`src/rtl/memory_arbiter_pkg.sv`:
```
// Shared types and constants for the memory arbiter: FSM state encoding,
// data-size codes and the grant-index width helper.
package memory_arbiter_pkg;

  typedef enum logic [1:0] {
    IDLE    = 2'd0,
    ISSUE   = 2'd1,
    RESPOND = 2'd2
  } arbiter_state_t;

  localparam logic [1:0] DATA_SIZE_BYTE = 2'd0;
  localparam logic [1:0] DATA_SIZE_HALF = 2'd1;
  localparam logic [1:0] DATA_SIZE_WORD = 2'd2;

  // A single requester still needs a one-bit grant index.
  function automatic int index_width(input int count);
    return (count > 1) ? $clog2(count) : 1;
  endfunction

endpackage

```
`src/rtl/memory_arbiter_if.sv`:
```
// Bundle of requester-side and memory-side signals around the memory arbiter.
// slave = arbiter view, master = the requesters plus the memory port.
interface memory_arbiter_if #(
  parameter int SIZE            = 32,
  parameter int REQUESTER_COUNT = 2
);

  // Handshake: a requester holds enable and its request fields stable until it
  // sees its one-cycle ready; memory_enable stays high with stable fields until
  // the memory answers with a one-cycle memory_ready carrying memory_data_in.
  logic [REQUESTER_COUNT-1:0] requester_enable;
  logic [REQUESTER_COUNT-1:0] requester_operation;
  logic [1:0]                 requester_data_size [0:REQUESTER_COUNT-1];
  logic [SIZE-1:0]            requester_address   [0:REQUESTER_COUNT-1];
  logic [SIZE-1:0]            requester_data_out  [0:REQUESTER_COUNT-1];
  logic [REQUESTER_COUNT-1:0] requester_ready;
  logic [SIZE-1:0]            requester_data_in;

  logic                       memory_enable;
  logic                       memory_operation;
  logic [1:0]                 memory_data_size;
  logic [SIZE-1:0]            memory_address;
  logic [SIZE-1:0]            memory_data_out;
  logic                       memory_ready;
  logic [SIZE-1:0]            memory_data_in;

  modport slave (
    input  requester_enable, requester_operation, requester_data_size,
           requester_address, requester_data_out,
    output requester_ready, requester_data_in,
    output memory_enable, memory_operation, memory_data_size,
           memory_address, memory_data_out,
    input  memory_ready, memory_data_in
  );

  modport master (
    output requester_enable, requester_operation, requester_data_size,
           requester_address, requester_data_out,
    input  requester_ready, requester_data_in,
    input  memory_enable, memory_operation, memory_data_size,
           memory_address, memory_data_out,
    output memory_ready, memory_data_in
  );

endinterface

```
`src/rtl/memory_arbiter_round_robin_picker.sv`:
```
// Combinational round-robin picker: first asserted request at or after the
// pointer, wrapping from REQUESTER_COUNT-1 back to 0.
module round_robin_picker #(
  parameter int REQUESTER_COUNT = 2,
  parameter int INDEX_SIZE      = 1
) (
  input  logic [REQUESTER_COUNT-1:0] request_i,
  input  logic [INDEX_SIZE-1:0]      pointer_i,
  output logic                       found_o,
  output logic [INDEX_SIZE-1:0]      index_o
);

  int candidate;

  always_comb begin
    found_o   = 1'b0;
    index_o   = '0;
    candidate = 0;
    for (int i = 0; i < REQUESTER_COUNT; i++) begin
      // The pointer is always below REQUESTER_COUNT, so one subtraction wraps.
      candidate = int'(pointer_i) + i;
      if (candidate >= REQUESTER_COUNT) candidate = candidate - REQUESTER_COUNT;
      if (!found_o && request_i[candidate]) begin
        found_o = 1'b1;
        index_o = INDEX_SIZE'(candidate);
      end
    end
  end

endmodule

```
`src/rtl/memory_arbiter.sv`:
```
// Shares one downstream memory port among REQUESTER_COUNT memory units.
// Define MEMORY_ARBITER_FIXED_PRIORITY_EN for lowest-index-wins arbitration.
module memory_arbiter
  import memory_arbiter_pkg::*;
#(
  parameter int SIZE            = 32,
  parameter int REQUESTER_COUNT = 2,
  parameter int INDEX_SIZE      = index_width(REQUESTER_COUNT)
) (
  input  logic                  clock,
  input  logic                  reset,
  memory_arbiter_if.slave       bus,
  output logic [INDEX_SIZE-1:0] grant_index,
  output arbiter_state_t        state_o
);

  arbiter_state_t        state_q, state_d;
  logic [INDEX_SIZE-1:0] grant_q, grant_d;
  logic                  aborted_q, aborted_d;
  logic [SIZE-1:0]       read_data_q, read_data_d;
  logic                  hold_operation_q, hold_operation_d;
  logic [1:0]            hold_size_q, hold_size_d;
  logic [SIZE-1:0]       hold_address_q, hold_address_d;
  logic [SIZE-1:0]       hold_data_q, hold_data_d;

  logic                  pick_found;
  logic [INDEX_SIZE-1:0] pick_index;
  logic [INDEX_SIZE-1:0] pick_pointer;

`ifdef MEMORY_ARBITER_FIXED_PRIORITY_EN
  assign pick_pointer = '0;
`else
  logic [INDEX_SIZE-1:0] priority_pointer_q, priority_pointer_d;
  assign pick_pointer = priority_pointer_q;
`endif

  round_robin_picker #(
    .REQUESTER_COUNT (REQUESTER_COUNT),
    .INDEX_SIZE      (INDEX_SIZE)
  ) u_picker (
    .request_i (bus.requester_enable),
    .pointer_i (pick_pointer),
    .found_o   (pick_found),
    .index_o   (pick_index)
  );

  always_ff @(posedge clock or posedge reset) begin
    if (reset) begin
      state_q          <= IDLE;
      grant_q          <= '0;
      aborted_q        <= 1'b0;
      read_data_q      <= '0;
      hold_operation_q <= 1'b0;
      hold_size_q      <= '0;
      hold_address_q   <= '0;
      hold_data_q      <= '0;
    end else begin
      state_q          <= state_d;
      grant_q          <= grant_d;
      aborted_q        <= aborted_d;
      read_data_q      <= read_data_d;
      hold_operation_q <= hold_operation_d;
      hold_size_q      <= hold_size_d;
      hold_address_q   <= hold_address_d;
      hold_data_q      <= hold_data_d;
    end
  end

`ifndef MEMORY_ARBITER_FIXED_PRIORITY_EN
  always_ff @(posedge clock or posedge reset) begin
    if (reset) priority_pointer_q <= '0;
    else       priority_pointer_q <= priority_pointer_d;
  end
`endif

  always_comb begin
    state_d          = state_q;
    grant_d          = grant_q;
    aborted_d        = aborted_q;
    read_data_d      = read_data_q;
    hold_operation_d = hold_operation_q;
    hold_size_d      = hold_size_q;
    hold_address_d   = hold_address_q;
    hold_data_d      = hold_data_q;
`ifndef MEMORY_ARBITER_FIXED_PRIORITY_EN
    priority_pointer_d = priority_pointer_q;
`endif
    case (state_q)
      IDLE: begin
        if (pick_found) begin
          grant_d          = pick_index;
          hold_operation_d = bus.requester_operation[pick_index];
          hold_size_d      = bus.requester_data_size[pick_index];
          hold_address_d   = bus.requester_address[pick_index];
          hold_data_d      = bus.requester_data_out[pick_index];
          aborted_d        = 1'b0;
          state_d          = ISSUE;
        end
      end
      ISSUE: begin
        // A withdrawn request still completes downstream; only its ready is
        // suppressed.
        if (!bus.requester_enable[grant_q]) aborted_d = 1'b1;
        if (bus.memory_ready) begin
          read_data_d = bus.memory_data_in;
          state_d     = RESPOND;
        end
      end
      RESPOND: begin
`ifndef MEMORY_ARBITER_FIXED_PRIORITY_EN
        if (grant_q == INDEX_SIZE'(REQUESTER_COUNT - 1)) priority_pointer_d = '0;
        else priority_pointer_d = grant_q + INDEX_SIZE'(1);
`endif
        state_d = IDLE;
      end
      default: state_d = IDLE;
    endcase
  end

  logic [REQUESTER_COUNT-1:0] ready_vec;

  always_comb begin
    ready_vec = '0;
    if (state_q == RESPOND && !aborted_q) ready_vec[grant_q] = 1'b1;
  end

  assign bus.requester_ready   = ready_vec;
  assign bus.requester_data_in = read_data_q;
  assign bus.memory_enable     = (state_q == ISSUE);
  assign bus.memory_operation  = hold_operation_q;
  assign bus.memory_data_size  = hold_size_q;
  assign bus.memory_address    = hold_address_q;
  assign bus.memory_data_out   = hold_data_q;
  assign grant_index           = grant_q;
  assign state_o               = state_q;

endmodule

```
`src/flat_wrapper.sv`:
```
// flat-port wrapper written by rule: the top's interface ports become plain ports
module memory_arbiter_flat import memory_arbiter_pkg::*;
#(
  parameter int SIZE            = 32,
  parameter int REQUESTER_COUNT = 2,
  parameter int INDEX_SIZE      = index_width(REQUESTER_COUNT)
)
  (clock, reset, grant_index, state_o, bus_requester_enable, bus_requester_operation, bus_requester_data_size, bus_requester_address, bus_requester_data_out, bus_requester_ready, bus_requester_data_in, bus_memory_enable, bus_memory_operation, bus_memory_data_size, bus_memory_address, bus_memory_data_out, bus_memory_ready, bus_memory_data_in);
  memory_arbiter_if #(.SIZE(SIZE), .REQUESTER_COUNT(REQUESTER_COUNT)) bus_i ();
  input  logic clock;
  input  logic reset;
  output logic [INDEX_SIZE-1:0] grant_index;
  output arbiter_state_t state_o;
  input wire logic [$bits(bus_i.requester_enable)-1:0] bus_requester_enable;
  input wire logic [$bits(bus_i.requester_operation)-1:0] bus_requester_operation;
  input wire logic [$bits(bus_i.requester_data_size)-1:0] bus_requester_data_size;
  input wire logic [$bits(bus_i.requester_address)-1:0] bus_requester_address;
  input wire logic [$bits(bus_i.requester_data_out)-1:0] bus_requester_data_out;
  output wire logic [$bits(bus_i.requester_ready)-1:0] bus_requester_ready;
  output wire logic [$bits(bus_i.requester_data_in)-1:0] bus_requester_data_in;
  output wire logic [$bits(bus_i.memory_enable)-1:0] bus_memory_enable;
  output wire logic [$bits(bus_i.memory_operation)-1:0] bus_memory_operation;
  output wire logic [$bits(bus_i.memory_data_size)-1:0] bus_memory_data_size;
  output wire logic [$bits(bus_i.memory_address)-1:0] bus_memory_address;
  output wire logic [$bits(bus_i.memory_data_out)-1:0] bus_memory_data_out;
  input wire logic [$bits(bus_i.memory_ready)-1:0] bus_memory_ready;
  input wire logic [$bits(bus_i.memory_data_in)-1:0] bus_memory_data_in;
  assign bus_i.requester_enable = bus_requester_enable;
  assign bus_i.requester_operation = bus_requester_operation;
  assign bus_i.requester_data_size = {>>{bus_requester_data_size}};
  assign bus_i.requester_address = {>>{bus_requester_address}};
  assign bus_i.requester_data_out = {>>{bus_requester_data_out}};
  assign bus_requester_ready = bus_i.requester_ready;
  assign bus_requester_data_in = bus_i.requester_data_in;
  assign bus_memory_enable = bus_i.memory_enable;
  assign bus_memory_operation = bus_i.memory_operation;
  assign bus_memory_data_size = bus_i.memory_data_size;
  assign bus_memory_address = bus_i.memory_address;
  assign bus_memory_data_out = bus_i.memory_data_out;
  assign bus_i.memory_ready = bus_memory_ready;
  assign bus_i.memory_data_in = bus_memory_data_in;
  memory_arbiter #(.SIZE(SIZE), .REQUESTER_COUNT(REQUESTER_COUNT), .INDEX_SIZE(INDEX_SIZE)) u_core (.clock(clock), .reset(reset), .bus(bus_i), .grant_index(grant_index), .state_o(state_o));
endmodule
```
`config.mk`:
```
export PLATFORM = asap7
export DESIGN_NAME = memory_arbiter_flat
export DESIGN_NICKNAME = d
export VERILOG_FILES = /design/src/rtl/memory_arbiter_pkg.sv /design/src/rtl/memory_arbiter_if.sv /design/src/rtl/memory_arbiter_round_robin_picker.sv /design/src/rtl/memory_arbiter.sv /design/src/flat_wrapper.sv
export SDC_FILE = /design/constraint.sdc
export NUM_CORES = 1
export LEC_CHECK = 0
export BUFFER_PORTS_ARGS = -buffer_cell BUFx2_ASAP7_75t_R
export CAP_MARGIN = 20
export CORE_MARGIN = 3
export CORE_UTILIZATION = 45
export CORNER = TC
export DETAILED_ROUTE_END_ITERATION = 6
export GPL_TIMING_DRIVEN = 0
export HOLD_SLACK_MARGIN = 6.0
export PLACE_DENSITY = 0.84
export RECOVER_POWER = 100
export SLEW_MARGIN = 10
export SYNTH_ARGS = -nofsm -noshare
export SYNTH_HDL_FRONTEND = slang
export SYNTH_HIERARCHICAL = 1
export SYNTH_MINIMUM_KEEP_SIZE = 0
export SYNTH_SLANG_ARGS = --single-unit
```
`constraint.sdc`:
```
# times in ps, capacitances in fF
create_clock -name clock -period 390 [get_ports clock]
set_clock_uncertainty 20 [all_clocks]
set_input_delay 78 -clock clock [delete_from_list [all_inputs] [get_ports clock]]
set_output_delay 78 -clock clock [all_outputs]
set_load 5 [all_outputs]
```
`asap7_excerpts/config.mk`:
```
# Some lines of asap7/config.mk
# A value set with ?= is a default, which the design's own settings replace.
export DONT_USE_CELLS          = *x1p*_ASAP7* *xp*_ASAP7*
export DONT_USE_CELLS          += SDF* ICG*
export PLACE_DENSITY ?= 0.60
export MIN_ROUTING_LAYER       ?= M2
export MIN_CLK_ROUTING_LAYER   ?= M4
export MAX_ROUTING_LAYER       ?= M7
```
`asap7_excerpts/tech.lef`:
```
# Some lines of asap7/lef/asap7_tech_1x_201209.lef
LAYER M1
  TYPE ROUTING ;
  DIRECTION VERTICAL ;
  PITCH 0.036 ;
  WIDTH 0.018 ;
END M1
LAYER M2
  TYPE ROUTING ;
  DIRECTION HORIZONTAL ;
  WIDTH 0.018 ;
  PITCH 0.045 0.036 ;
END M2
LAYER M3
  TYPE ROUTING ;
  DIRECTION VERTICAL ;
  PITCH 0.036 ;
  WIDTH 0.018 ;
END M3
LAYER M4
  TYPE ROUTING ;
  DIRECTION HORIZONTAL ;
  PITCH 0.048 ;
  WIDTH 0.024 ;
END M4
LAYER M5
  TYPE ROUTING ;
  DIRECTION VERTICAL ;
  PITCH 0.048 ;
  WIDTH 0.024 ;
END M5
LAYER M6
  TYPE ROUTING ;
  DIRECTION HORIZONTAL ;
  PITCH 0.064 ;
  WIDTH 0.032 ;
END M6
LAYER M7
  TYPE ROUTING ;
  DIRECTION VERTICAL ;
  PITCH 0.064 ;
  WIDTH 0.032 ;
  TYPE ROUTING ;
  DIRECTION VERTICAL ;
END M7
# Some lines of asap7/lef/asap7sc7p5t_28_R_1x_220121a.lef
SITE asap7sc7p5t
  CLASS CORE ;
  SIZE 0.054 BY 0.270 ;
END asap7sc7p5t
```
`asap7_excerpts/setRC.tcl`:
```
# Some lines of asap7/setRC.tcl
# Resistance in kohm and capacitance in fF, per um of wire. Final timing uses extracted values instead.
set_layer_rc -layer M2 -resistance 4.62311E-02 -capacitance 1.84542E-01
set_layer_rc -layer M3 -resistance 3.63251E-02 -capacitance 1.53955E-01
set_layer_rc -layer M4 -resistance 2.03083E-02 -capacitance 1.89434E-01
set_layer_rc -layer M5 -resistance 1.93005E-02 -capacitance 1.71593E-01
set_layer_rc -layer M6 -resistance 1.18619E-02 -capacitance 1.76146E-01
set_layer_rc -layer M7 -resistance 1.25311E-02 -capacitance 1.47030E-01
set_wire_rc -signal -resistance 3.23151E-02 -capacitance 1.73323E-01
set_wire_rc -clock -resistance 5.13971E-02 -capacitance 1.44549E-01
```
`asap7_excerpts/cells.lib`:
```
/* Excerpt of the cell library that the flow read, with its values unchanged. It holds, for a
   selection of cell families, the type with the most instances after synthesis of run 1. Some cells
   of the worst setup path after synthesis of run 1 are included. Some of that path's arcs have
   their delay table, in full. Units and nominal conditions, the same in each file, are given once.
   Everything else is left out. */
/* asap7/lib/NLDM/asap7sc7p5t_AO_RVT_TT_nldm_211120.lib.gz */
library (asap7sc7p5t_AO_RVT_TT_nldm_211120) {
  delay_model : table_lookup;
  capacitive_load_unit (1,ff);
  leakage_power_unit : "1pW";
  time_unit : "1ps";
  voltage_unit : "1V";
  input_threshold_pct_fall : 50;
  input_threshold_pct_rise : 50;
  nom_temperature : 25;
  nom_voltage : 0.7;
  output_threshold_pct_fall : 50;
  output_threshold_pct_rise : 50;
  slew_lower_threshold_pct_fall : 10;
  slew_lower_threshold_pct_rise : 10;
  slew_upper_threshold_pct_fall : 90;
  slew_upper_threshold_pct_rise : 90;
  operating_conditions (PVT_0P7V_25C) {
    process : 1;
    temperature : 25;
    voltage : 0.7;
  }
  cell (AOI21x1_ASAP7_75t_R) {
    area : 0.11664;
    leakage_power () {
      value : 126.959;
    }
    pin (Y) {
      direction : output;
      function : "(!A1 * !B) + (!A2 * !B)";
      max_capacitance : 23.04;
    }
    pin (A1) {
      direction : input;
      capacitance : 1.11252;
    }
    pin (A2) {
      direction : input;
      capacitance : 0.963289;
    }
    pin (B) {
      direction : input;
      capacitance : 1.13437;
    }
  }
}
/* asap7/lib/NLDM/asap7sc7p5t_INVBUF_RVT_TT_nldm_220122.lib.gz */
library (asap7sc7p5t_INVBUF_RVT_TT_nldm_211120) {
  lu_table_template (delay_template_7x7_x1) {
    variable_1 : input_net_transition;
    variable_2 : total_output_net_capacitance;
  }
  cell (BUFx2_ASAP7_75t_R) {
    area : 0.0729;
    pin (Y) {
      direction : output;
      function : "A";
      max_capacitance : 92.16;
      timing () {
        related_pin : "A";
        timing_sense : positive_unate;
        timing_type : combinational;
        cell_fall (delay_template_7x7_x1) {
          index_1 ("5, 10, 20, 40, 80, 160, 320");
          index_2 ("1.44, 2.88, 5.76, 11.52, 23.04, 46.08, 92.16");
          values ( \
            "18.469, 21.5177, 26.7805, 36.4587, 55.2937, 92.8053, 167.651", \
            "20.1543, 23.2247, 28.4881, 38.1668, 57.0363, 94.5265, 169.396", \
            "23.8343, 26.8191, 32.0155, 41.7962, 60.6564, 98.2173, 173.081", \
            "30.2713, 33.4216, 38.7057, 48.4234, 67.1997, 104.667, 179.54", \
            "39.1506, 42.5447, 48.1008, 57.9234, 76.8625, 114.324, 189.127", \
            "51.4428, 55.2048, 61.1634, 71.2342, 90.1515, 127.804, 202.553", \
            "67.8243, 72.1925, 78.8022, 89.4095, 108.375, 145.638, 220.33" \
          );
        }
      }
    }
    pin (A) {
      direction : input;
      capacitance : 0.534279;
    }
  }
  cell (INVx1_ASAP7_75t_R) {
    area : 0.04374;
    leakage_power () {
      value : 51.1588;
    }
    pin (Y) {
      direction : output;
      function : "!A";
      max_capacitance : 46.08;
      timing () {
        related_pin : "A";
        timing_sense : negative_unate;
        timing_type : combinational;
        cell_fall (delay_template_7x7_x1) {
          index_1 ("5, 10, 20, 40, 80, 160, 320");
          index_2 ("0.72, 1.44, 2.88, 5.76, 11.52, 23.04, 46.08");
          values ( \
            "6.00518, 8.39622, 13.0781, 22.4237, 41.1426, 78.379, 153.031", \
            "7.71302, 10.1596, 14.8368, 24.1492, 42.761, 80.0613, 154.617", \
            "10.1061, 13.3743, 18.4017, 27.697, 46.399, 83.5346, 158.105", \
            "13.269, 17.8226, 24.5832, 35.049, 53.655, 90.7296, 165.181", \
            "17.3575, 23.7179, 33.1966, 47.1425, 68.0362, 105.158, 179.514", \
            "22.5185, 31.2389, 44.3655, 63.7283, 92.1292, 134.491, 208.906", \
            "28.6074, 40.4989, 58.5851, 85.3283, 124.678, 182.428, 267.697" \
          );
        }
      }
    }
    pin (A) {
      direction : input;
      capacitance : 0.619928;
    }
  }
}
/* asap7/lib/NLDM/asap7sc7p5t_OA_RVT_TT_nldm_211120.lib.gz */
library (asap7sc7p5t_OA_RVT_TT_nldm_211120) {
  cell (OA211x2_ASAP7_75t_R) {
    area : 0.11664;
    leakage_power () {
      value : 158.446;
    }
    pin (Y) {
      direction : output;
      function : "(A1 * B * C) + (A2 * B * C)";
      max_capacitance : 92.16;
    }
    pin (A1) {
      direction : input;
      capacitance : 0.488092;
    }
    pin (A2) {
      direction : input;
      capacitance : 0.516908;
    }
    pin (B) {
      direction : input;
      capacitance : 0.393812;
    }
    pin (C) {
      direction : input;
      capacitance : 0.404454;
    }
  }
}
/* asap7/lib/NLDM/asap7sc7p5t_SEQ_RVT_TT_nldm_220123.lib */
library (asap7sc7p5t_SEQ_RVT_TT_nldm_220123) {
  cell (DFFASRHQNx1_ASAP7_75t_R) {
    area : 0.37908;
    leakage_power () {
      value : 288.555;
    }
    pin (QN) {
      direction : output;
      function : "IQN";
      max_capacitance : 46.08;
    }
    pin (CLK) {
      direction : input;
      capacitance : 0.462899;
    }
    pin (D) {
      direction : input;
      capacitance : 0.561679;
    }
    pin (RESETN) {
      direction : input;
      capacitance : 0.73979;
    }
    pin (SETN) {
      direction : input;
      capacitance : 1.07945;
    }
    ff (IQN,IQNN) {
      clear : "!SETN";
      clocked_on : "CLK";
      next_state : "!D";
      preset : "!RESETN";
    }
  }
}
/* asap7/lib/NLDM/asap7sc7p5t_SIMPLE_RVT_TT_nldm_211120.lib.gz */
library (asap7sc7p5t_SIMPLE_RVT_TT_nldm_211120) {
  cell (NAND2x1_ASAP7_75t_R) {
    area : 0.08748;
    leakage_power () {
      value : 91.2355;
    }
    pin (Y) {
      direction : output;
      function : "(!A) + (!B)";
      max_capacitance : 46.08;
    }
    pin (A) {
      direction : input;
      capacitance : 0.990183;
    }
    pin (B) {
      direction : input;
      capacitance : 0.990331;
    }
  }
}
```
Word-level counts from Yosys, hierarchy flattened

Index checks and enable logic that the tools add are counted.

Memories kept: 0
Latch bits: 0
ROM bits: 0
Bits in registers: 104
RAM bits: 0
Word-level logic and storage cells: 73

Order comparisons: 8
Shift operators: 0
Reductions and logical operators: 11
Mux-type cells: 35
Equal/unequal tests: 5
Bitwise operators: 1
Add/sub/neg operators: 4
Div/mod/pow operators: 0
Multiply operators: 0

Operators with widths:

| cell                | number |
|---|---|
| $mux 32             | 8 |
| $lt 32x3->1 const B | 2 |
| $mux 1              | 18 |
| $mux 2              | 6 |
| $reduce_and 2->1    | 3 |
| $ge 2x2->1 const B  | 2 |
| $lt 1x2->1 const B  | 2 |
| $ne 2x1->1 const B  | 2 |
| $pmux 2 s2          | 1 |
| $logic_and 1x1->1   | 3 |
| $reduce_and 3->1    | 1 |
| $sub 1x2->3 const B | 1 |
| $sub 2x2->3 const B | 1 |
| $add 1x1->2 const B | 1 |
| $eq 2x1->1 const B  | 1 |
| $eq 2x2->1 const B  | 1 |
| $ge 1x2->1 const B  | 1 |
| $logic_not 1->1     | 2 |
| $logic_not 2->1     | 1 |
| $ne 2x2->1 const B  | 1 |
| $not 1->2           | 1 |
| $pmux 1 s2          | 1 |
| $reduce_bool 2->1   | 1 |
| $add 1x1->1 const B | 1 |
| 2 further kinds     | 2 |

Logic depth before layout (Yosys ltp)

Gate-level depths: netlist of run 1.

Word-level depth: 13
Mapped depth: 7
Gate-level depth less buffers: 5

Hierarchy

The synthesis of run 1 kept the hierarchy.

By module, submodules not included:

| module             | times used | area an instance (µm²) | seq. area each (µm²) | cells each |
|---|---|---|---|---|
| memory_arbiter     | 1          | 82.406                 | 39.424               | 636 |
| round_robin_picker | 1          | 0.262                  | 0.000                | 3 |

Worst setup path after synthesis of run 1

OpenSTA, ideal clock, no wires.

Path kind: input-to-reg
Start: input port bus_requester_enable[0]
End: register u_core.hold_address_q[0] (netlist: u_core/bus.memory_address[0])
Data arrival time: 237.9 ps
Library setup time: 24.0 ps
Path slack: 108.1 ps
Required time: 346.0 ps
Buffers on the path: 3
Stages: 7
Path through: INVx1 -> OA21x2 -> BUFx2 -> BUFx3 -> BUFx2 -> OA211x2 -> AOI21x1

Longest elaborated chain between the ends: 11
Elaborated cells between the ends (all ways): 17
Those cells by class: mux (13); bitwise (1); reduce/logical (3)

Ends and longest elaborated chain:

| what                                            | line                                    | source |
|---|---|---|
| start: declaration                              | flat_wrapper.sv:14                      | `input wire logic [$bits(bus_i.requester_enable)-1:0] bus_requester_enable;` |
| $mux 1 (implied by the code) (3 in series)      | memory_arbiter_round_robin_picker.sv:23 | `if (!found_o && request_i[candidate]) begin` |
| $mux 1                                          | memory_arbiter_round_robin_picker.sv:23 |  |
| $logic_not 1->1                                 | memory_arbiter_round_robin_picker.sv:23 |  |
| $logic_and 1x1->1                               | memory_arbiter_round_robin_picker.sv:23 |  |
| $mux 1 (*)                                      | memory_arbiter_round_robin_picker.sv:23 |  |
| net u_core.pick_index                           | memory_arbiter.sv:27                    | `logic [INDEX_SIZE-1:0] pick_index;` |
| $not 1->2 (implied by the code) (*)             | memory_arbiter.sv:94                    | `hold_address_d = bus.requester_address[pick_index];` |
| $mux 32 (implied by the code) (*) (3 in series) | memory_arbiter.sv:94                    |  |
| end signal: assignment                          | memory_arbiter.sv:64                    | `hold_address_q <= hold_address_d;` |
| end: declaration                                | memory_arbiter.sv:23                    | `logic [SIZE-1:0] hold_address_q, hold_address_d;` |

Mark *: on every way through the listed nets, which the timed path passes. The rest lies on a longest branch. The select of a mux whose other input is x is not followed.
A chain may end at the register's enable or synchronous reset.

Worst setup path after layout of run 1

Start: register u_core.state_q[0] (netlist: u_core/state_o[0])
End: output port state_o[0]

RTL lines:

| what                     | line                 | source |
|---|---|---|
| start: declaration       | memory_arbiter.sv:17 | `arbiter_state_t state_q, state_d;` |
| start signal: assignment | memory_arbiter.sv:58 | `state_q <= state_d;` |
| end: declaration         | flat_wrapper.sv:13   | `output arbiter_state_t state_o;` |

No word-level cell between the ends.

The excerpt's cells in the synthesized netlist of run 1

Cells by type:

| cell             | number | area of all instances (µm²) |
|---|---|---|
| INVx1            | 206    | 9.010 |
| DFFASRHQNx1      | 104    | 39.424 |
| AOI21x1          | 99     | 11.547 |
| NAND2x1          | 69     | 6.036 |
| OA211x2          | 67     | 7.815 |
| BUFx2            | 29     | 2.114 |
| other types (14) | 65     | 6.721 |
| total            | 639    | 82.669 |

Cell delays on the worst setup path before layout of run 1

OpenSTA, ideal clock, no wires.

Path kind: input-to-reg
Arrival at the input port: 78.0 ps

Arcs:

| cell    | pins  | transitions | input slew (ps) | fanout | output load (fF) | arc delay (ps) | output arrival (ps) |
|---|---|---|---|---|---|---|---|
| INVx1   | A->Y  | rise->fall  | 0.0             | 1      | 0.58             | 3.9            | 81.9 |
| OA21x2  | A2->Y | fall->fall  | 4.9             | 1      | 0.53             | 21.6           | 103.4 |
| BUFx2   | A->Y  | fall->fall  | 8.3             | 9      | 4.90             | 26.4           | 129.8 |
| BUFx3   | A->Y  | fall->fall  | 20.9            | 10     | 7.44             | 30.1           | 159.9 |
| BUFx2   | A->Y  | fall->fall  | 21.2            | 10     | 4.88             | 30.8           | 190.8 |
| OA211x2 | A1->Y | fall->fall  | 20.9            | 1      | 1.13             | 34.6           | 225.4 |
| AOI21x1 | B->Y  | fall->rise  | 14.5            | 1      | 0.56             | 12.5           | 237.9 |

Data arrival time: 237.9 ps
Required time: 346.0 ps
Path slack: 108.1 ps

==> summary.md, run 1 <==
| Metric | Value |
|---|---|
| Nets | `1204` |
| Vias | `6809` |
| Clk Latency, worst-skew pair | `66 ps` |
| Inserted Clock Buffers | `9` |
| Antenna viol nets, final | `0` |
| Port-buffer cells | `275` |
| Max Transition Viols Final | `0` |
| Final Hold Viols | `0` |
| Clock Path Buffers | `2` |
| Primary FF master, synth | `DFFASRHQNx1` |
| DRC Markers | `0` |
| Most common cell after layout, fill and taps aside | `BUFx2` |
| R2R cell count | `7` |
| CP Launch Type | `register` |
| Post-synth top area share | `0.4769` |
| Drt total wl | `2647 um` |
| Max H-tree Level | `3` |
| Asr flop ratio synth | `1.000` |
| GRT overflow | `0` |
| Yosys cell types | `20` |
| N_diodes | `0` |
| Clock transition at path regs | `28 ps` |
| Placed cell area | `111.2 sq um` |
| Syn avg cell area | `0.1294 sq um` |
| MaxCap Viol Count | `0` |
| PnR worst setup slack | `37.87 ps` |
| Clock root buffer master | `BUFx4` |
| Cts repair resizes | `0` |
| Reg2reg start | `u_core/pick_pointer` |
| Multi-input gate area | `30.08 sq um` |
| Sequential area share after synthesis | `0.4769` |
| Crit. End Element | `primary output` |
| Register area | `39.42 sq um` |
| First-pass GRT wire length | `3807 um` |
| Reg2Reg Capture Point | `u_core/bus.memory_data_out[10]` |
| DIE AREA | `382.3 sq um` |
| Clock sink total | `104` |
| Pwr dens | `17030 nW/um^2` |
| Largest net degree at the start of global routing | `40` |
| Peak VDD IR | `0.004367 V` |
| Total global-route track usage | `0.08090` |
| Post-CTS setup buffer count | `0` |
| WS Path Type | `register to primary output` |
| Seq cells post-synth | `104` |
| Relative slew slack | `0.4750` |
| R2r setup slk | `87 ps` |
| RD Place Congestion | `0.5625` |
| Die X | `19.55 um` |
| Dpl cells | `1118` |
| Run status | `complete, no violations` |
| Vias/cell | `6.004` |
| Fin crit share | `0.9029` |
| Top post-synthesis cells by area | `DFFASRHQNx1 (48%), AOI21x1 (14%), INVx1 (11%), OA211x2 (9.5%), NAND2x1 (7.3%)` |
| Final std cell area, no fill | `111.8 sq um` |
| First-pass DRT Iterations | `4` |
| Highest clock rate | `2840 MHz` |
| Synth warn | `34` |
| # setup viols final | `0` |
| Starting DRT DRC Count | `128` |
| Share of cells above drive strength 1 | `0.3967` |
| Worst EP arrival | `254 ps` |
| IO Pins | `276` |
| Row count | `49` |
| Pre-CTS WS | `56.93 ps` |
| Layout Cells excl Fill | `1134` |
| Mean routed wirelength per cell | `2.334 um` |
| Hold Path Class | `input port to asynchronous set/reset pin` |
| Cell taking the most area after synthesis | `DFFASRHQNx1` |
| Core area | `178.6 sq um` |
| Area Growth Syn to Fin | `35.26%` |
| CP required | `292 ps` |
| Crit-path max FO | `10` |
| RSZ-0062 raised after global routing | `false` |
| Leakage power | `74.70 nW` |
| Vias in the first global route | `6438` |
| Most frequent cells in the layout | `BUFx2 (315), INVx1 (207), DFFASRHQNx1 (104), TIEHIx1 (104), AOI21x1 (99)` |
| Die height | `19.55 um` |
| Post-route minimum period | `352.1 ps` |
| Synth Cell Area | `82.67 sq um` |
| Post-DP HPWL | `2273 um` |
| Initial core utilization | `0.4629` |
| Slew @ Worst Pin | `168.0 ps` |
| Filler cells | `1020` |
| Mapped Cells | `639` |
| CTS tree | `done` |
==> Yosys cell counts (2+ instances only) <==
| library cell | instances |
|---|---|
| NAND2x1 | 69 |
| AOI21x1 | 99 |
| BUFx12f | 2 |
| OR3x1 | 3 |
| INVx1 | 206 |
| AND2x2 | 3 |
| BUFx6f | 3 |
| BUFx3 | 10 |
| BUFx2 | 29 |
| OA211x2 | 67 |
| AND4x1 | 34 |
| DFFASRHQNx1 | 104 |
| AO21x1 | 3 |
==> registers in the layout (all words and copies together), names as in the netlist <==
name / count
u_core/aborted_q: 1
u_core/bus.memory_address: 32
u_core/bus.memory_data_out: 32
u_core/bus.memory_data_size: 2
u_core/bus.memory_operation: 1
u_core/bus.requester_data_in: 32
u_core/grant_index: 1
u_core/pick_pointer: 1
u_core/state_o: 2
==> power breakdown <==
part           internal (mW)  switching (mW)
combinational          0.390           0.656
sequential             0.561           0.124
clock                 0.0720           0.100
total                   1.02           0.881
==> cell type report <==
cell class                 count  area share
tap                           98     0.02556
clock inverter                 2    0.001434
inverter                     208     0.08150
timing repair buffer         280      0.1826
sequential                   104      0.3526
multi-input combinational    282      0.2690
clock buffer                  12     0.01317
buffer                        44     0.03351
tie                          104     0.04068
==> kinds of logic (layout without fill, tap and decap cells) <==
family                 after synthesis  after routing  share of synthesized area
AND/OR/NAND/NOR                    111            111                     0.1240
AO/OA/AOI/OAI                      171            171                     0.2400
flip-flops                         104            104                     0.4769
buffers and inverters              252            546                     0.1586
other                                1            104                  0.0005291
==> per-layer routing <==
layer	up-vias	wire length, um	part of all wire	GRT usage
M6	0	0	0	0
M4	192	454	0.17	0.06449
M1	2661	-	-	-
M5	0	394	0.15	0.07501
M2	3459	765	0.29	0.1402
M7	-	0	0	0
M3	497	1033	0.39	0.1294
==> worst max path at each step <==
stage | end | from | slack (ps)
2_1_floorplan | u_core/aborted_q | reset | 15
3_3_place_gp | u_core/bus.memory_address[11] | reset | -83
3_5_place_dp | u_core/bus.memory_data_out[10] | bus_requester_enable[0] | 57
4_1_cts | state_o[0] | u_core/state_o[0] | 35
5_1_grt | bus_requester_ready[1] | u_core/state_o[1] | 24
6_report | state_o[0] | u_core/state_o[0] | 38
==> metrics by stage <==
stage | power (mW) | utilization | hold WS (ps) | TNS [ps]
global placement | 1.754 | 0.6163 | 37.19 | -8092
detailed placement | 1.769 | 0.6225 | 37.83 | 0
floorplan | 1.452 | - | 36.03 | 0
finish | 1.904 | 0.6260 | 18.50 | 0
CTS | 1.932 | 0.6325 | 17.17 | 0
global route | 1.978 | 0.6260 | 14.68 | 0
==> worst max-delay path, cell delays in order (launching register included) <==
cell and delay (ps):
DFFASRHQNx1 82, INVx2 32, BUFx2 39, BUFx2 34
==> timing repair <==
item | in CTS | in global routing
endpoints found under the hold margin | 1 | 0
endpoints found under the setup margin | 0 | 0
hold buffers | 2 | 0
No activity file was read; power rests on OpenSTA's default activity.
==> inputs of run 2 (changes only) <==
--- a/config.mk
+++ b/config.mk
@@ -7,10 +7,13 @@
 export LEC_CHECK = 0
 export BUFFER_PORTS_ARGS = -buffer_cell BUFx2_ASAP7_75t_R
 export CAP_MARGIN = 20
+export CORE_ASPECT_RATIO = 1.2
 export CORE_MARGIN = 3
 export CORE_UTILIZATION = 45
 export CORNER = TC
+export CTS_CLUSTER_SIZE = 24
 export DETAILED_ROUTE_END_ITERATION = 6
+export GPL_ROUTABILITY_DRIVEN = 0
 export GPL_TIMING_DRIVEN = 0
 export HOLD_SLACK_MARGIN = 6.0
 export PLACE_DENSITY = 0.84
==> summary.md, run 2 (synthesis gave the netlist of run 1 again) <==
| Metric | Value |
|---|---|
| Filler cells | `977` |
| Clock Path Buffers | `2` |
| Total global-route track usage | `0.08038` |
| Max H-tree Level | `3` |
| Crit-path max FO | `10` |
| Most frequent cells in the layout | `BUFx2 (313), INVx1 (207), DFFASRHQNx1 (104), TIEHIx1 (104), AOI21x1 (99)` |
| Post-route minimum period | `356.9 ps` |
| Power Internal | `1.017 mW` |
| CP Launch Type | `register` |
| Clock sink total | `104` |
| Vias | `6894` |
| Worst EP arrival | `259 ps` |
| First-pass GRT wire length | `3799 um` |
| Core area | `179.5 sq um` |
| Final Hold Viols | `0` |
| RSZ-0062 raised after global routing | `false` |
| Hold Path Class | `input port to register` |
| Highest clock rate | `2802 MHz` |
| DRC Markers | `0` |
| Peak VDD IR | `0.003575 V` |
| Slew @ Worst Pin | `226.0 ps` |
| Switching Share | `0.4660` |
| Leakage power | `74.66 nW` |
| Layout Cells excl Fill | `1144` |
| Clock power share | `0.092` |
| WL M3 | `992 um` |
| Inserted Clock Buffers | `9` |
| Relative slew slack | `0.2939` |
| Row count | `54` |
| MaxCap Viol Count | `0` |
| N_diodes | `0` |
| Starting DRT DRC Count | `192` |
| Post-CTS setup buffer count | `0` |
| Antenna viol nets, final | `0` |
| CP bufs+invs | `3` |
| Most common cell after layout, fill and taps aside | `BUFx2` |
| Logic pwr share | `0.548` |
| Pwr dens | `17000 nW/um^2` |
| Die height | `20.85 um` |
| Run status | `complete, no violations` |
| # setup viols final | `0` |
| WS Path Type | `register to primary output` |
| Fin crit share | `0.9151` |
| Die X | `18.37 um` |
| Share of cells above drive strength 1 | `0.3967` |
| Area Growth Syn to Fin | `35.57%` |
| M4 WL | `524 um` |
| Critical path, cell by cell | `INVx2 > BUFx2 > BUFx2` |
| Initial core utilization | `0.4605` |
| Drt total wl | `2611 um` |
| Nets | `1202` |
| Crit path max-delay family | `buffers and inverters` |
| DIE AREA | `383.0 sq um` |
| Reg power frac | `0.360` |
| Max Transition Viols Final | `0` |
| Pre-CTS WS | `57.51 ps` |
| Crit-path max cell delay | `84 ps` |
| Vias in the first global route | `6579` |
| Total Power | `1.905 mW` |
| Port-buffer cells | `275` |
| Switch Pwr | `0.8878 mW` |
| Crit. End Element | `primary output` |
| Vias/cell | `6.026` |
| Post-DP HPWL | `2249 um` |
| CP required | `292 ps` |
| First-pass DRT Iterations | `4` |
| Cts repair resizes | `0` |
| Dpl cells | `1127` |
| Final std cell area, no fill | `112.1 sq um` |
| Hold Worst Slack | `20.82 ps` |
| Crit path top cell by count | `BUFx2` |
| CTS tree | `done` |
| Fin util | `0.6244` |
| Largest net degree at the start of global routing | `42` |
| CP max-delay cell | `DFFASRHQNx1` |
| Placed cell area | `111.2 sq um` |
| Clock root buffer master | `BUFx4` |
| IO Pins | `276` |
| Clock transition at path regs | `30 ps` |
| GRT overflow | `0` |
| M2 wire length | `790 um` |
| PnR worst setup slack | `33.10 ps` |
| Clk Latency, worst-skew pair | `66 ps` |
| Mean routed wirelength per cell | `2.282 um` |
| Setup TNS | `0 ps` |
## run 2: changes by cell type in the layout (fill, tap and decap cells not counted), sizes merged
| cell | before | now |
|---|---|---|
| INV | 210 | 213 |
| BUF | 336 | 333 |
## run 2: layer usage
metal,global-route usage,part of all wire
M5,0.05593,0.12
M2,0.1441,0.30
M7,0,0
M6,0,0
M3,0.1301,0.38
M4,0.07520,0.20
## run 2: area by class of cell
| class | count | area [sq um] | area share |
|---|---|---|---|
| Tie cell | 104 | 4.549 | 0.04059 |
| Sequential cell | 104 | 39.42 | 0.3518 |
| Multi-Input combinational cell | 282 | 30.08 | 0.2684 |
| Buffer | 44 | 3.747 | 0.03343 |
| Inverter | 208 | 9.113 | 0.08131 |
| Tap cell | 108 | 3.149 | 0.02810 |
| Timing Repair Buffer | 278 | 20.27 | 0.1808 |
| Clock inverter | 5 | 0.4811 | 0.004293 |
| Clock buffer | 11 | 1.268 | 0.01132 |
## run 2: final timing paths
check	startpoint	endpoint	slack [ps]	depth (start not counted)
min in group asynchronous	reset	u_core/bus.memory_data_out[31]	57	3
worst max register to register	u_core/pick_pointer	u_core/bus.memory_data_out[25]	90	7
worst min-delay path	bus_requester_enable[1]	u_core/aborted_q	21	3
worst min register to register	u_core/bus.memory_data_out[12]	u_core/bus.memory_data_out[12]	36	1
worst max-delay path	u_core/state_o[0]	state_o[0]	33	3
max in group asynchronous	reset	u_core/bus.memory_address[6]	118	4
## run 2: power groups by stage
stage          Clock [mW]  Sequential [mW]  Combinational [mW]
2_1_floorplan           0            0.684               0.768
3_3_place_gp            0            0.697                1.06
3_5_place_dp            0            0.698                1.07
4_1_cts             0.178            0.687                1.07
5_1_grt             0.187            0.696                1.10
6_report            0.175            0.686                1.04
## run 2: timing repair
item,4_1_cts,5_1_grt
setup endpoints to repair,0,0
hold buffers,1,0
endpoints found under the hold margin,12,0
## run 2: worst register-to-register path, stage by stage, from the launching register on
cell	delay, ps
DFFASRHQNx1	59
INVx1	13
OA21x2	24
BUFx2	30
BUFx2	42
BUFx2	42
OA211x2	39
AOI21x1	14
==> inputs of run 3 (changes only) <==
--- a/config.mk
+++ b/config.mk
@@ -16,11 +16,9 @@
 export GPL_ROUTABILITY_DRIVEN = 0
 export GPL_TIMING_DRIVEN = 0
 export HOLD_SLACK_MARGIN = 6.0
-export PLACE_DENSITY = 0.84
+export PLACE_DENSITY = 0.83
 export RECOVER_POWER = 100
 export SLEW_MARGIN = 10
 export SYNTH_ARGS = -nofsm -noshare
 export SYNTH_HDL_FRONTEND = slang
-export SYNTH_HIERARCHICAL = 1
-export SYNTH_MINIMUM_KEEP_SIZE = 0
 export SYNTH_SLANG_ARGS = --single-unit
--- a/constraint.sdc
+++ b/constraint.sdc
@@ -3,4 +3,4 @@
 set_clock_uncertainty 20 [all_clocks]
 set_input_delay 78 -clock clock [delete_from_list [all_inputs] [get_ports clock]]
 set_output_delay 78 -clock clock [all_outputs]
-set_load 5 [all_outputs]
+set_load 1 [all_outputs]
==> summary.md, run 3 <==
| Metric | Value |
|---|---|
| Synth warn | `1` |
| Highest clock rate | `2713 MHz` |
| Mapped Cells | `653` |
| Post-synth top area share | `0.4387` |
| Starting DRT DRC Count | `128` |
| CP Launch Type | `register` |
| Leakage power | `79.54 nW` |
| Clock root buffer master | `BUFx4` |
| Synth Cell Area | `89.86 sq um` |
| Filler cells | `1061` |
| Share of cells above drive strength 1 | `0.4690` |
| Nets | `1216` |
| Total Power | `1.710 mW` |
| Syn avg cell area | `0.1376 sq um` |
| First-pass DRT Iterations | `4` |
| Max Transition Viols Final | `0` |
| Clk Latency, worst-skew pair | `67 ps` |
| Crit path top cell by count | `BUFx2` |
| Cell taking the most area after synthesis | `DFFASRHQNx1` |
| Area Growth Syn to Fin | `32.43%` |
| End of the worst hold path | `u_core.bus.memory_address[21]` |
| Run status | `complete, no violations` |
| Mean routed wirelength per cell | `2.473 um` |
| Vias | `7527` |
| Yosys cell types | `23` |
| Vias/cell | `6.483` |
| Peak VDD IR | `0.003848 V` |
| R2r setup slk | `82 ps` |
| Row count | `56` |
| Pwr dens | `14370 nW/um^2` |
| Commonest cells in the netlist | `INVx1 (137), DFFASRHQNx1 (104), NAND2x1 (70)` |
| IO Pins | `276` |
| Initial core utilization | `0.4624` |
| Die X | `18.90 um` |
| Worst EP arrival | `271 ps` |
| Relative slew slack | `0.4202` |
| Asr flop ratio synth | `1.000` |
| Placed cell area | `118.5 sq um` |
| RSZ-0062 raised after global routing | `false` |
| Hold Path Depth | `3` |
| Fin util | `0.6124` |
| Max H-tree Level | `3` |
| CP bufs+invs | `3` |
| Reg2reg start | `u_core.state_o[0]` |
| Hold Path Class | `input port to register` |
| Post-DP HPWL | `2399 um` |
| DIE AREA | `405.9 sq um` |
| Die height | `21.48 um` |
| Seq cells post-synth | `104` |
| CP max-delay cell | `DFFASRHQNx1` |
| Post-route minimum period | `368.5 ps` |
| Drt total wl | `2871 um` |
| WS Path Type | `register to primary output` |
| Antenna viol nets, final | `0` |
| Most frequent cells in the layout | `BUFx2 (323), INVx1 (138), DFFASRHQNx1 (104), TIEHIx1 (104), NAND2x1 (70)` |
| Crit path max-delay family | `buffers and inverters` |
| Critical path, cell by cell | `INVx1 > BUFx2 > BUFx2` |
| Clock Path Buffers | `2` |
| N_diodes | `0` |
| Inserted Clock Buffers | `9` |
| Total global-route track usage | `0.08271` |
| Clock sink total | `104` |
| CTS tree | `done` |
| DRC Markers | `0` |
| Top post-synthesis cells by area | `DFFASRHQNx1 (44%), OA22x2 (11%), OAI21x1 (8.7%), OA21x2 (7.7%), NAND2x1 (6.8%)` |
| MaxCap Viol Count | `0` |
| Sequential area share after synthesis | `0.4387` |
| GRT overflow | `0` |
| Final std cell area, no fill | `119.0 sq um` |
| Fin crit share | `0.9450` |
| Slew @ Worst Pin | `185.5 ps` |
| CP required | `292 ps` |
| Post-CTS setup buffer count | `0` |
| Reg2Reg Capture Point | `u_core.bus.memory_address[0]` |
| Largest net degree at the start of global routing | `36` |
| Most numerous cell in the Yosys netlist | `INVx1` |
| Min-delay src | `bus_requester_address[53]` |
| Most common cell after layout, fill and taps aside | `BUFx2` |
| R2R cell count | `5` |
| Crit-path max cell delay | `85 ps` |
| Core area | `194.3 sq um` |
| Vias in the first global route | `6923` |
| Final Hold Viols | `0` |
| Primary FF master, synth | `DFFASRHQNx1` |
| Clock transition at path regs | `31 ps` |
| Crit-path max FO | `10` |
| First-pass GRT wire length | `4155 um` |
| Crit. End Element | `primary output` |
| Port-buffer cells | `274` |
| # setup viols final | `0` |
==> run 3: cell count changes in the layout (fill, tap and decap cells not counted), sizes merged, moves of 64 or more <==
cell   previous run  this run
AOI21            99        32
OA21              1        68
OA211            67         3
OAI21             0        67
INV             213       144
OA22              0        67
==> run 3: kinds of logic (layout without fill, tap and decap cells) <==
family / count (synthesis) / in the layout / synth area share
compound gates: 239 / 239 / 0.3203
buf+inv: 197 / 490 / 0.1259
flops: 104 / 104 / 0.4387
other cells: 1 / 104 / 0.0004868
simple gates: 112 / 112 / 0.1146
==> run 3: how the worst max path moves through the flow <==
stage	startpoint	end	slack, ps	cells past startpoint
after floorplan	reset	u_core.aborted_q	15	1
after global placement	reset	u_core.bus.memory_data_out[12]	-91	2
after detailed placement	bus_requester_enable[0]	u_core.bus.memory_address[16]	90	6
after CTS	u_core.state_o[0]	state_o[0]	20	3
after global routing	u_core.state_o[0]	state_o[0]	7	3
final	u_core.state_o[0]	state_o[0]	21	3
==> run 3: layout make-up <==
cell class                 instances  area (sq um)  share of cell area
tie                              104         4.549             0.03823
timing repair buffer             278         20.27              0.1703
sequential                       104         39.42              0.3313
clock inverter                     5        0.3937            0.003308
clock buffer                      10         1.094            0.009189
inverter                         139         6.094             0.05121
tap                              112         3.266             0.02744
buffer                            58         4.841             0.04068
multi-input combinational        351         39.07              0.3284
==> run 3: worst min-delay path, delay by kind of cell <==
family,cells,cell delay (ps)
compound gates,2,38
buf+inv,1,15
==> run 3: per-stage QoR <==
step	setup slack [ps]	cells	hold slack (ps)	setup TNS, ps
3_5_place_dp	89.64	1145	38.04	0
5_1_grt	7.238	1161	18.26	0
2_1_floorplan	15.35	756	36.17	0
6_report	21.46	1161	23.99	0
4_1_cts	19.91	1161	15.25	0
3_3_place_gp	-91.25	1142	37.58	-8580
==> run 3: layer usage <==
layer	up-vias	wire, um	global-route usage
M6	2	0	0
M7	-	0	0
M2	3945	930	0.1601
M5	2	315	0.05532
M3	590	1103	0.1345
M1	2824	-	-
M4	164	521	0.06533
==> run 3: repair_timing <==
action / CTS / global route
endpoints found under the hold margin: 20 / 0
hold buffers: 1 / 0
gates resized for setup: 0 / 0
==> run 3: power breakdown <==
group	leakage, nW	internal [mW]	switching (mW)
Combinational	58.4	0.441	0.474
Sequential	19.4	0.560	0.0731
Clock	1.75	0.0561	0.106
